[src/rtl/fetch_unit.sv]
// Instruction fetch stage: owns the program counter, fetches one word at a
// time from instruction memory over a level req/ack handshake, and presents
// the fetched instruction together with pc and pc+4 to decode.
module fetch_unit #(
   parameter logic [31:0] RESET_PC = 32'h0000_0000
) (
   input  logic        clk,
   input  logic        rst_n,
   output logic        imem_req,
   output logic [31:0] imem_addr,
   input  logic        imem_ack,
   input  logic [31:0] imem_rdata,
   input  logic        stall,
   input  logic        jump,
   input  logic [31:0] jump_addr,
   input  logic        branch_taken,
   input  logic [31:0] branch_target,
   output logic [31:0] pc,
   output logic [31:0] pc_plus4,
   output logic [31:0] instr,
   output logic        instr_valid
);

   typedef enum logic [1:0] {
      IDLE  = 2'b00,
      REQ   = 2'b01,
      VALID = 2'b10
   } state_t;

   // Reset PC with the low bits cleared so the PC can never start misaligned.
   localparam logic [31:0] RESET_PC_WORD = {RESET_PC[31:2], 2'b00};

   state_t      state;
   state_t      state_next;
   logic        load_pc;
   logic        load_instr;
   logic [31:0] target;
   logic [31:0] pc_next;

   // Sequential successor of the current PC; wraps naturally modulo 2^32.
   assign pc_plus4  = pc + 32'd4;
   // The address bus mirrors the PC, so it is stable for the whole request.
   assign imem_addr = pc;

   // Next-PC select: jump beats branch, branch beats sequential advance.
   always_comb begin
      if (jump)
         target = jump_addr;
      else if (branch_taken)
         target = branch_target;
      else
         target = pc_plus4;
      pc_next = {target[31:2], 2'b00};
   end

   // Next-state and control decode for the IDLE -> REQ -> VALID loop.
   always_comb begin
      // NOTE: every output of this block gets a default first so no path
      // leaves a signal unassigned, which would otherwise infer a latch.
      state_next = state;
      imem_req   = 1'b0;
      load_pc    = 1'b0;
      load_instr = 1'b0;
      unique case (state)
         IDLE: begin
            state_next = REQ;
         end
         REQ: begin
            imem_req = 1'b1;
            // Ack is only honoured here; anywhere else it is ignored.
            if (imem_ack) begin
               load_instr = 1'b1;
               state_next = VALID;
            end
         end
         VALID: begin
            // Redirect inputs matter only on the cycle decode releases us.
            if (!stall) begin
               load_pc    = 1'b1;
               state_next = REQ;
            end
         end
         default: begin
            state_next = IDLE;
         end
      endcase
   end

   // State, PC, instruction and valid registers; reset abandons any fetch.
   always_ff @(posedge clk or negedge rst_n) begin
      // NOTE: sequential state uses non-blocking assignments so every
      // register samples pre-edge values regardless of statement order.
      if (!rst_n) begin
         state       <= IDLE;
         pc          <= RESET_PC_WORD;
         instr       <= 32'h0000_0000;
         instr_valid <= 1'b0;
      end else begin
         state       <= state_next;
         instr_valid <= (state_next == VALID);
         if (load_pc)
            pc <= pc_next;
         if (load_instr)
            instr <= imem_rdata;
      end
   end

endmodule

[config.mk]
export PLATFORM = asap7
export DESIGN_NAME = fetch_unit
export DESIGN_NICKNAME = d
export VERILOG_FILES = /design/src/rtl/fetch_unit.sv
export SDC_FILE = /design/constraint.sdc
export NUM_CORES = 1
export LEC_CHECK = 0
export ABC_AREA = 1
export BUFFER_PORTS_ARGS = -buffer_cell BUFx2_ASAP7_75t_R
export CORE_MARGIN = 1.2
export CORE_UTILIZATION = 45
export CORNER = TC
export DETAILED_ROUTE_END_ITERATION = 8
export PLACE_DENSITY = 0.76
export SETUP_SLACK_MARGIN = 50.0
export SLEW_MARGIN = 5
export SYNTH_ARGS = -nofsm -noshare
export SYNTH_HDL_FRONTEND = slang
export SYNTH_SLANG_ARGS = --single-unit
[constraint.sdc]
# times in ps, capacitances in fF
create_clock -name clk -period 565 [get_ports clk]
set_clock_uncertainty 5 [all_clocks]
set_input_delay 28.25 -clock clk [delete_from_list [all_inputs] [get_ports clk]]
set_output_delay 28.25 -clock clk [all_outputs]
set_load 3 [all_outputs]
After elaboration in Yosys (flattened, before gate mapping)
Index checks and enable logic that the tools add are counted.
{ "op_classes": {"reduce_logical": 1, "eq_ne": 3, "muxes": 10, "addsub": 1} }
{ "ops": {"columns": ["cell", "n"], "rows": [
  ["$mux 32", 2],
  ["$add 32x3->32 const B", 1],
  ["$pmux 2 s3", 1],
  ["$mux 1", 5],
  ["$eq 2x2->1 const B", 2],
  ["$mux 2", 2],
  ["$eq 2x1->1 const B", 1],
  ["$logic_not 2->1", 1]
]} }
{ "word_totals": {"word_cells": 19, "output_inout_bits": 130, "ff_bits": 65} }

Logic depth before layout (Yosys ltp)
Gate-level depths: netlist (run 1).
{ "depth": {"ltp_word": 3, "ltp_mapped": 9, "mapped_depth_nobuf": 9} }

Least setup slack after synthesis (run 1)
Ideal clock, no wire load.
{ "synth_path": {"kind": "flip-flop to flip-flop", "from": "register pc[2] (netlist: imem_addr[2])", "to": "register pc[18] (netlist: imem_addr[18])", "period_less_slack_ps": 304.1, "arrival_ps": 270.8, "path_buffers": 0, "slack_ps": 260.9, "required_time_ps": 531.7, "setup_ps": 28.3, "stages_incl_launch_ff": 8, "path_cell_list": "DFFASRHQNx1 > NOR2x2 > NAND2x2 > NOR2x2 > AND2x4 > XOR2x2 > OAI21x1 > AOI22x1"} }
{ "synth_via": {"elab_chain_len": 3} }
{ "synth_lines": {"columns": ["element", "line_no", "source"], "rows": [
  ["from (decl)", "18", "output logic [31:0] pc,"],
  ["from (signal assigned)", "102", "pc <= pc_next;"],
  ["$add 32x3->32", "41", "assign pc_plus4 = pc + 32'd4;"],
  ["named net pc_plus4[18]", "19", "output logic [31:0] pc_plus4,"],
  ["$mux 32", "49", "else if (branch_taken)"],
  ["$mux 32", "47", "if (jump)"]
]} }
The timed path passes the listed nets, and every way through them passes these cells.
A chain may end at the register's enable or synchronous reset.

==> results of run 1 <==
==> metrics by stage <==
stage | hold WS (ps) | cell area [um^2] | total power, uW
2_1_floorplan | 2.09 | 70.7 | 802
3_3_place_gp | 37.9 | 85.3 | 970
3_5_place_dp | 38.3 | 85.3 | 976
4_1_cts | 6.64 | 97.4 | 1110
5_1_grt | 0.470 | 97.4 | 1150
6_report | -0.146 | 97.4 | 1110
==> logic make-up after synthesis <==
family | count (synthesis) | synth area share (%)
AOI/OAI and AO/OA | 161 | 25.9
xor gates and xnor gates | 21 | 4.98
buffers and inverters | 136 | 11.7
DFF | 64 | 35.8
other | 2 | 0.129
and+or+nand+nor | 150 | 21.5
==> layout make-up <==
type | count | area, um^2 | share of cell area (%)
clock buffers | 9 | 0.919 | 0.943
clock inverters | 7 | 0.685 | 0.703
inverters | 74 | 3.30 | 3.38
multi-input cells | 332 | 35.5 | 36.4
flip-flops and latches | 64 | 24.3 | 24.9
well taps | 88 | 2.57 | 2.63
tie cells | 70 | 3.06 | 3.14
repair buffers | 371 | 27.2 | 27.9
==> registers in the layout, summed over array words and instances, names as in the netlist <==
name	count
imem_addr	30
instr	32
instr_valid	1
state	1
==> layer usage <==
metal  up-vias  global-route usage, %  share of wire, %
M7           -                      0                 0
M6           0                      0                 0
M5           0                   4.64               6.7
M4         122                   5.77                16
M3         525                   22.5                47
M2        3241                   21.6                30
M1        2360                      -                 -
==> critical path: cells and delay by family, from the launching register on <==
kind            cells  cell delay [ps]
compound gates      2               56
buf+inv             4              204
flops               1               72
simple gates        1               20
==> power groups by stage <==
stage	registers, uW	logic [uW]	clock network (uW)
after global placement	304	666	0
final	301	716	95.2
after global routing	306	748	100
after floorplan	296	506	0
after CTS	301	715	96.3
after detailed placement	304	672	0
==> worst max path at each step <==
stage                          to  slack, ps
detailed placement  imem_addr[10]        194
global placement    imem_addr[10]        198
CTS                 imem_addr[12]        174
finish              imem_addr[12]        170
floorplan           imem_addr[18]        261
global route        imem_addr[12]        158
==> Yosys cell counts (7+ instances only) <==
master / number / area share (%)
AND2x2: 7 / 0.90
AND3x1: 7 / 0.90
AO21x1: 41 / 5.3
AOI21x1: 43 / 7.4
AOI22x1: 9 / 1.9
BUFx2: 58 / 6.2
DFFASRHQNx1: 64 / 36
INVx1: 71 / 4.6
NAND2x1: 26 / 3.4
NOR2x1: 86 / 11
NOR2x2: 13 / 2.8
OA21x2: 36 / 5.4
OAI21x1: 23 / 4.0
XOR2x2: 21 / 5.0
==> out/metrics.yaml, run 1 <==
drt:
  drt-total-wl_um: 1960
  wl_m4_um: 319
  wl_m3_um: 926
  drcViolationCount: 0
  vias: 6248
  drtPass1Iterations: 4
  postRouteAntennaNets: 0
  vias_per_cell: 6.16
  wl_m2_um: 581
  wl_per_cell_um: 1.93
  drt_iter0_markers: 150
power:
  p_comb_share_pct: 64.4
  switching_share_pct: 48.7
  leakagePower_uw: 0.0682
  ir_worst_vdd_mv: 2.38
  intPower_uw: 571
  clockPowerShare_pct: 8.6
  switchingPower_uw: 542
  pwr-share-seq_pct: 27.1
  power_density_nw_per_um2: 11400
timing:
  maxSlewHeadroom_pct: 27.2
  tns_ps: 0
  finalSetupViolCount: 0
  fmax_mhz: 2530
  tightest_slew_ps: 233
  rsz0062_at_grt: "no"
  worst_slack_ps: 170
  final.min_clock_period_ps: 395
  hold_viol: 1
  report.final.slew_viol_count: 0
  whs_ps: -0.146
  timing.final.crit_share_pct: 69.9
finish:
  fillCellCount: 737
  layout_common_cells: "365 x BUFx2, 86 x NOR2x1, 70 x INVx1"
  drive_above_1_share_pct: 52.3
  area_delta_synth_final_pct: 43.9
  antenna_cells: 0
  fin_util_pct: 67.2
  final_common_cell: "BUFx2"
  layout.cells.non_filler: 1015
  fin_nets: 1024
synth:
  synth_cell_types: 25
  synth_seq_cells: 64
  seq_area_frac_synth_pct: 35.8
  synth_async_sr_flop_share_pct: 100
  yosys_warnings: 1
  syn_area_per_cell_um2: 0.127
  ys_dominant_reg_cell: "DFFASRHQNx1"
  netlist_instances: 534
  synth_area_um2: 67.7
cts:
  hold_buffers: 144
  clk_latency_ps: 66
  cts_htree_levels: 3
  cts_made_buffers: 9
  cts_root_buffer: "BUFx4"
  post_cts.repair.setup_buffers: 0
  cts_resized: 0
  cts_buffer_depth: 2
  cts_sinks: 64
  path_clk_slew_ps: 26
  cts_tree: "built"
worst_setup_path:
  ff2ff_path_depth: 7
  reg2reg_from: "instr_valid"
  worstPathArrival_ps: 438
  crit_path_top_delay_cell: "INVx2"
  r2r_slack_ps: 170
  end_kind: "flip-flop"
  r2r-end: "imem_addr[12]"
  crit_start: "instr_valid"
  cp-start-kind: "flip-flop"
  path_cells: "INVx2 -> AND3x1 -> BUFx3 -> INVx2 -> AOI21x1 -> AOI22x1 -> BUFx2"
  critical_path_class: "flip-flop to flip-flop"
  cp_max_fo: 39
  path_common_cell: "INVx2"
  required_ps: 608
  slowest_delay_ps: 115
global_routing:
  track_usage_pct: 11.1
  grt_pass1_vias: 6184
  grt_pass1_wl_um: 3030
  grt.overflow.total: 0
  grt_max_degree: 65
placed_design:
  place_ws_ps: 194
  hpwl_um: 1400
  place_congestion: 0.574
  portBuffers: 221
  placed_cells: 855
die:
  core_um2: 145
  initial_utilization_pct: 46.7
  io_pins: 232
  die_w_um: 14.7
  die-area_um2: 215
  rows: 44
  chipHeight_um: 14.7
worst_hold_path:
  worstHoldPathType: "primary input to asynchronous set/reset pin"
job:
  drv_cap: 0
status:
  outcome: "finished, violations left"
  violations: "negative hold slack"
No activity file was read; power rests on OpenSTA's default activity.
==> run 2, diff against run 1 <==
==> constraint.sdc (replaced) <==
# times in ps, capacitances in fF
create_clock -name clk -period 380 [get_ports clk]
set_clock_uncertainty 5 [all_clocks]
set_input_delay 19 -clock clk [delete_from_list [all_inputs] [get_ports clk]]
set_output_delay 19 -clock clk [all_outputs]
set_load 3 [all_outputs]
==> run 2 against run 1 <==
  * The run now ends clean
  * Via count grew 8.8%
  * Sequential power grew 46%
  * Design area grew 7.7%
  * Power grew 64%
  * Flip-flop and latch count is the same
  * Critical path depth is the same
  * Critical endpoint is now pc_plus4[31]
  * Largest cell class unchanged
==> out/metrics.yaml, run 2 (synthesis gave the netlist of run 1 again) <==
worst_setup_path:
  critical_path_class: "flip-flop to output port"
  path_cells: "NOR2x1 -> NAND2x1 -> NOR2x1 -> NAND2x1 -> NOR2x1 -> XOR2x2 -> BUFx3"
  path_common_cell: "NOR2x1"
  cp_max_fo: 4  # -90%
  cp-start-kind: "flip-flop"
  crit_path_top_delay_cell: "DFFASRHQNx1"
  worstPathArrival_ps: 311  # -127 ps
  end_kind: "output port"
  slowest_delay_ps: 73  # -42 ps
  required_ps: 356  # -252 ps
job:
  drv_cap: 0  # unchanged
global_routing:
  grt_pass1_vias: 6605  # +6.8%
  track_usage_pct: 12.0  # +0.92 points
  grt_pass1_wl_um: 3250  # +7.2%
  grt_max_degree: 65  # unchanged
  grt.overflow.total: 0  # unchanged
cts:
  clk_latency_ps: 64  # -2 ps
  cts_sinks: 64  # unchanged
  cts_tree: "built"
  cts_buffer_depth: 2  # unchanged
  path_clk_slew_ps: 24  # -2 ps
  cts_htree_levels: 3  # unchanged
  cts_root_buffer: "BUFx4"
  cts_made_buffers: 9  # unchanged
placed_design:
  place_congestion: 0.575  # +0.26%
  place_ws_ps: 77.6  # -116 ps
  hpwl_um: 1440  # +3.1%
  portBuffers: 221  # unchanged
timing:
  timing.final.crit_share_pct: 88.1
  tightest_slew_ps: 224  # -8.59 ps
  maxSlewHeadroom_pct: 29.9  # +2.7 points
  tns_ps: 0  # unchanged
  hold_viol: 0  # -1
  final.min_clock_period_ps: 335
  worst_slack_ps: 45.2  # -125 ps
  finalSetupViolCount: 0  # unchanged
  rsz0062_at_grt: "yes"
  fmax_mhz: 2990
  report.final.slew_viol_count: 0  # unchanged
power:
  ir_worst_vdd_mv: 4.01  # +69%
  power_uw: 1830  # +64%
  leakagePower_uw: 0.0791  # +16%
  power_density_nw_per_um2: 17400  # +52%
drt:
  drcViolationCount: 0  # unchanged
  postRouteAntennaNets: 0  # unchanged
  wl_per_cell_um: 2.01  # +4.0%
  drt-total-wl_um: 2190  # +12%
  vias_per_cell: 6.23  # +1.3%
  drtPass1Iterations: 4  # unchanged
  vias: 6800  # +8.8%
  drt_iter0_markers: 96  # -36%
finish:
  fin_nets: 1100  # +7.4%
  layout_common_cells: "376 x BUFx2, 83 x NOR2x1, 70 x INVx1"
  antenna_cells: 0  # unchanged
  drive_above_1_share_pct: 56.4  # +4.1 points
  area_delta_synth_final_pct: 55.1
  largest_reg_flops: 32  # unchanged
  top_register: "instr"
  final_common_cell: "BUFx2"
die:
  io_pins: 232  # unchanged
  die-area_um2: 215  # unchanged
  core_um2: 145  # unchanged
  die_w_um: 14.7  # unchanged
  rows: 44  # unchanged
  chipHeight_um: 14.7  # unchanged
  initial_utilization_pct: 46.7  # unchanged
status:
  outcome: "completed"
worst_hold_path:
  worstHoldPathType: "primary input to flip-flop"
==> run 2: cell types whose count changed in the layout (fill, tap and decap cells not counted), moves of 2 or more <==
cell / previous run / this run
NOR2x2: 13 / 16
NOR2x1: 86 / 83
BUFx6f: 1 / 14
NAND2x2: 6 / 8
INVx5: 3 / 1
INVx4: 0 / 2
BUFx3: 5 / 58
BUFx2: 365 / 376
NAND2x1: 26 / 24
==> run 2: repair_timing <==
item / in CTS / in global routing
setup buffers: 26 / 16
hold buffers: 163 / 10
pin swaps: 13 / 35
gates cloned: 0 / 0
gates resized for setup: 11 / 26
hold endpoints to repair: 65 / 10
endpoints found under the setup margin: 22 / 20
==> run 2: final timing paths <==
check / end / cells after the start / slack [ps] / startpoint
max in group asynchronous: instr[7] / 3 / 302 / rst_n
min in group asynchronous: imem_addr[31] / 3 / 6 / rst_n
min: imem_addr[26] / 5 / 3 / branch_target[26]
min reg2reg: instr[19] / 2 / 72 / instr[19]
max: pc_plus4[31] / 7 / 45 / imem_addr[17]
max reg2reg: imem_addr[29] / 10 / 69 / imem_addr[8]
==> run 2: layout make-up <==
cell class              count  area [um^2]
fillers                   706         40.0
multi-input cells         332         35.8
repair buffers            447         34.5
flip-flops and latches     64         24.3
inverters                  74         3.30
tie cells                  70         3.06
well taps                  88         2.57
clock buffers              10        0.991
clock inverters             6        0.539
==> run 2: through the flow <==
stage	util [%]	hold slack, ps	cell area, um^2	instances
after floorplan	-	-7.16	70.7	602
after global placement	59.2	28.7	85.8	860
after detailed placement	59.2	28.9	85.8	860
after CTS	70.3	0.0986	102	1065
after global routing	72.4	-0.168	105	1091
final	72.4	3.07	105	1091
==> run 2: worst max-delay path: cells and delay by family, from the launching register on <==
family,cells,cell delay (ps)
flops,1,73
xor+xnor,1,38
simple gates,5,114
buf+inv,1,21
==> run 2: power by group <==
| group | switching, uW | total [uW] | leakage, uW | internal [uW] |
|---|---|---|---|---|
| Combinational | 675 | 1250 | 0.0659 | 573 |
| Sequential | 97.0 | 439 | 0.0114 | 342 |
| Clock | 84.7 | 138 | 0.00178 | 53.3 |
| Total | 857 | 1830 | 0.0791 | 969 |
==> run 2: metal layers <==
layer | wire (um) | track usage, % | up-vias
M6 | 0 | 0 | 0
M1 | - | - | 2512
M4 | 309 | 5.39 | 144
M2 | 640 | 22.6 | 3557
M3 | 1100 | 25.5 | 585
M5 | 144 | 5.40 | 2
M7 | 0 | 0 | -
==> run 3, diff against run 2 <==
--- a/config.mk
+++ b/config.mk
@@ -5,13 +5,12 @@
 export SDC_FILE = /design/constraint.sdc
 export NUM_CORES = 1
 export LEC_CHECK = 0
-export ABC_AREA = 1
 export BUFFER_PORTS_ARGS = -buffer_cell BUFx2_ASAP7_75t_R
 export CORE_MARGIN = 1.2
 export CORE_UTILIZATION = 45
 export CORNER = TC
 export DETAILED_ROUTE_END_ITERATION = 8
-export PLACE_DENSITY = 0.76
+export PLACE_DENSITY = 0.77
 export SETUP_SLACK_MARGIN = 50.0
 export SLEW_MARGIN = 5
 export SYNTH_ARGS = -nofsm -noshare
==> run 3 against run 2 <==
  * Worst setup slack got worse by 43 ps
  * Critical path depth decreased by 1
  * Design area decreased by 6.3%
  * Largest cell class is now non-clock buffers
==> out/metrics.yaml, run 3 <==
timing:
  tightest_slew_ps: 128  # -96.1 ps
  hold_viol: 0  # unchanged
  timing.final.crit_share_pct: 99.5  # +11 points
  maxSlewHeadroom_pct: 59.9  # +30 points
  fmax_mhz: 2640  # -11%
  report.final.slew_viol_count: 0  # unchanged
  finalSetupViolCount: 0  # unchanged
  whs_ps: 2.88  # -0.184 ps
  rsz0062_at_grt: "yes"
  final.min_clock_period_ps: 378  # +43.3 ps
status:
  outcome: "completed"
power:
  leakagePower_uw: 0.0803  # +1.6%
  power_density_nw_per_um2: 16500  # -4.9%
  ir_worst_vdd_mv: 6.58  # +64%
synth:
  syn_area_per_cell_um2: 0.126  # -0.36%
  synthAdderAreaFrac_pct: 0  # unchanged
  synth-xor-area-share_pct: 3.77  # -1.2 points
  synth_cell_types: 37  # +48%
  yosys-top-cells-area: "DFFASRHQNx1 38%, AO21x1 7.6%, BUFx2 6.7%"
  synth_top_area_cell: "DFFASRHQNx1"
  synth_commonest_cells: "72 x INVx1, 64 x DFFASRHQNx1, 59 x BUFx2"
  synthSimpleGateAreaFrac_pct: 21.8  # +0.32 points
  synth_compound_area_share_pct: 22.6  # -3.4 points
  synth_async_sr_flop_share_pct: 100  # unchanged
  post-synth-top-count-cell: "INVx1"
  synth_seq_cells: 64  # unchanged
  seq_area_frac_synth_pct: 37.8  # +2.0 points
  synth_area_um2: 64.2  # -5.2%
  ys_dominant_reg_cell: "DFFASRHQNx1"
  yosys_warnings: 1  # unchanged
  synth_comb_area_leader: "compound AO/OA/AOI/OAI gates"
  synth.top_cell.area_share_pct: 37.8  # +2.0 points
  netlist_instances: 508  # -4.9%
drt:
  wl_m4_um: 280  # -9.4%
  wl_per_cell_um: 1.97  # -1.7%
  drt-total-wl_um: 2010  # -8.4%
  wl_m3_um: 954  # -13%
  postRouteAntennaNets: 0  # unchanged
  vias_per_cell: 6.39  # +2.4%
  drt_iter0_markers: 171  # +78%
  drcViolationCount: 0  # unchanged
  wl_m2_um: 637  # -0.47%
  vias: 6494  # -4.5%
  drtPass1Iterations: 4  # unchanged
finish:
  drive_above_1_share_pct: 55.3  # -1.1 points
  layout.cells.non_filler: 1017  # -6.8%
  area_delta_synth_final_pct: 53.3
  fin_nets: 1028  # -6.5%
  final_common_cell: "BUFx2"
  fillCellCount: 632  # -10%
  antenna_cells: 0  # unchanged
  top_register: "instr"
  largest_reg_flops: 32  # unchanged
  layout_common_cells: "321 x BUFx2, 72 x INVx1, 64 x BUFx3, 64 x DFFASRHQNx1, 64 x TIEHIx1"
cts:
  cts_htree_levels: 3  # unchanged
  cts_root_buffer: "BUFx4"
  cts_sinks: 64  # unchanged
  clk_latency_ps: 63  # about the same
  path_clk_slew_ps: 25  # about the same
  cts_made_buffers: 9  # unchanged
  cts_buffer_depth: 2  # unchanged
  cts_tree: "built"
worst_setup_path:
  required_ps: 356  # about the same
  slowest_delay_ps: 65  # -7 ps
  end_kind: "output port"
  worstPathArrival_ps: 354  # +43 ps
  crit_path_top_delay_cell: "DFFASRHQNx1"
  r2r_slack_ps: 24  # -45 ps
  path_cells: "OR5x2 -> OR5x1 -> OR3x2 -> OAI21x1 -> AND2x2 -> BUFx6f"
  cp-start-kind: "flip-flop"
  cp_max_fo: 4  # unchanged
  critical_path_class: "flip-flop to output port"
die:
  chipHeight_um: 14.3  # -2.2%
  die_w_um: 14.3  # -2.2%
  die-area_um2: 206  # -4.4%
  initial_utilization_pct: 46.5  # -0.17 points
  io_pins: 232  # unchanged
  rows: 43  # -2.3%
  core_um2: 138  # -4.9%
placed_design:
  portBuffers: 221  # unchanged
  place_congestion: 0.580  # +0.90%
  hpwl_um: 1380  # -4.0%
  placed_cells: 835  # -2.9%
job:
  drv_cap: 0  # unchanged
worst_hold_path:
  worstHoldPathType: "primary input to flip-flop"
global_routing:
  grt_pass1_vias: 6054  # -8.3%
  track_usage_pct: 11.3  # -0.72 points
  grt.overflow.total: 0  # unchanged
  grt_pass1_wl_um: 3030  # -6.7%
  grt_max_degree: 49  # -25%
run 3: cell count changes after synthesis, sizes merged, moves of 19 or more:
cell / delta
XOR2: -20
OA21: -20
OR4: +19
AOI21: -28
OR3: +26
NOR2: -63
run 3: timing repair:
action                                  in CTS  in global routing
endpoints found under the hold margin       80                 18
setup buffers                               28                 14
pin swaps                                   17                 19
resized for setup                           17                 35
hold buffers                               106                 18
endpoints found under the setup margin      19                 23
run 3: final cells by class:
cell class                 count  area (um^2)  area share, %
clock buffer                   9        0.919          0.934
clock inverter                 7        0.875          0.890
inverter                      72         3.15           3.20
multi-input combinational    301         31.2           31.7
sequential                    64         24.3           24.7
tap                           86         2.51           2.55
tie                           70         3.06           3.11
timing repair buffer         408         32.4           32.9
run 3: path summary, 6_finish.rpt:
check | from | end | cells after the start
max | imem_addr[18] | pc_plus4[30] | 6
min | jump_addr[16] | imem_addr[16] | 3
max reg2reg | imem_addr[3] | imem_addr[13] | 10
min reg2reg | instr[12] | instr[12] | 2
max in group asynchronous | rst_n | imem_addr[15] | 4
min in group asynchronous | rst_n | imem_addr[22] | 4
run 3: routing by layer:
layer  part of all wire, %  global-route usage, %  up-vias
M1                       -                      -     2433
M2                      32                   23.3     3339
M3                      48                   22.2      589
M4                      14                   4.96      133
M5                     6.6                   5.26        0
M6                       0                      0        0
M7                       0                      0        -
run 3: power breakdown:
group | total [uW] | switching (uW) | internal, uW
sequential | 416 | 78.0 | 338
clock | 139 | 85.6 | 53.0
combinational | 1070 | 559 | 514
run 3: critical path, delay by kind of cell (launching register included):
kind                   cells  cell delay, ps
AO/OA/AOI/OAI              1              19
buffers and inverters      1              17
AND/OR/NAND/NOR            4             188
flip-flops                 1              65
run 3: stage by stage:
step	setup WS (ps)	utilization (%)	total power (uW)	cell area, um^2	setup TNS (ps)
6_report	1.86	71.3	1630	98.3	0
5_1_grt	-5.75	71.3	1680	98.3	-8.97
4_1_cts	4.76	68.6	1570	94.6	0
3_5_place_dp	47.0	59.5	1350	82.0	0
3_3_place_gp	48.1	59.5	1340	82.0	0
2_1_floorplan	30.8	-	1100	67.1	0
run 3: cell families after synthesis:
family	after synthesis
AO/OA/AOI/OAI	134
XOR/XNOR	15
buffers and inverters	141
flip-flops	64
other	2
AND/OR/NAND/NOR	152
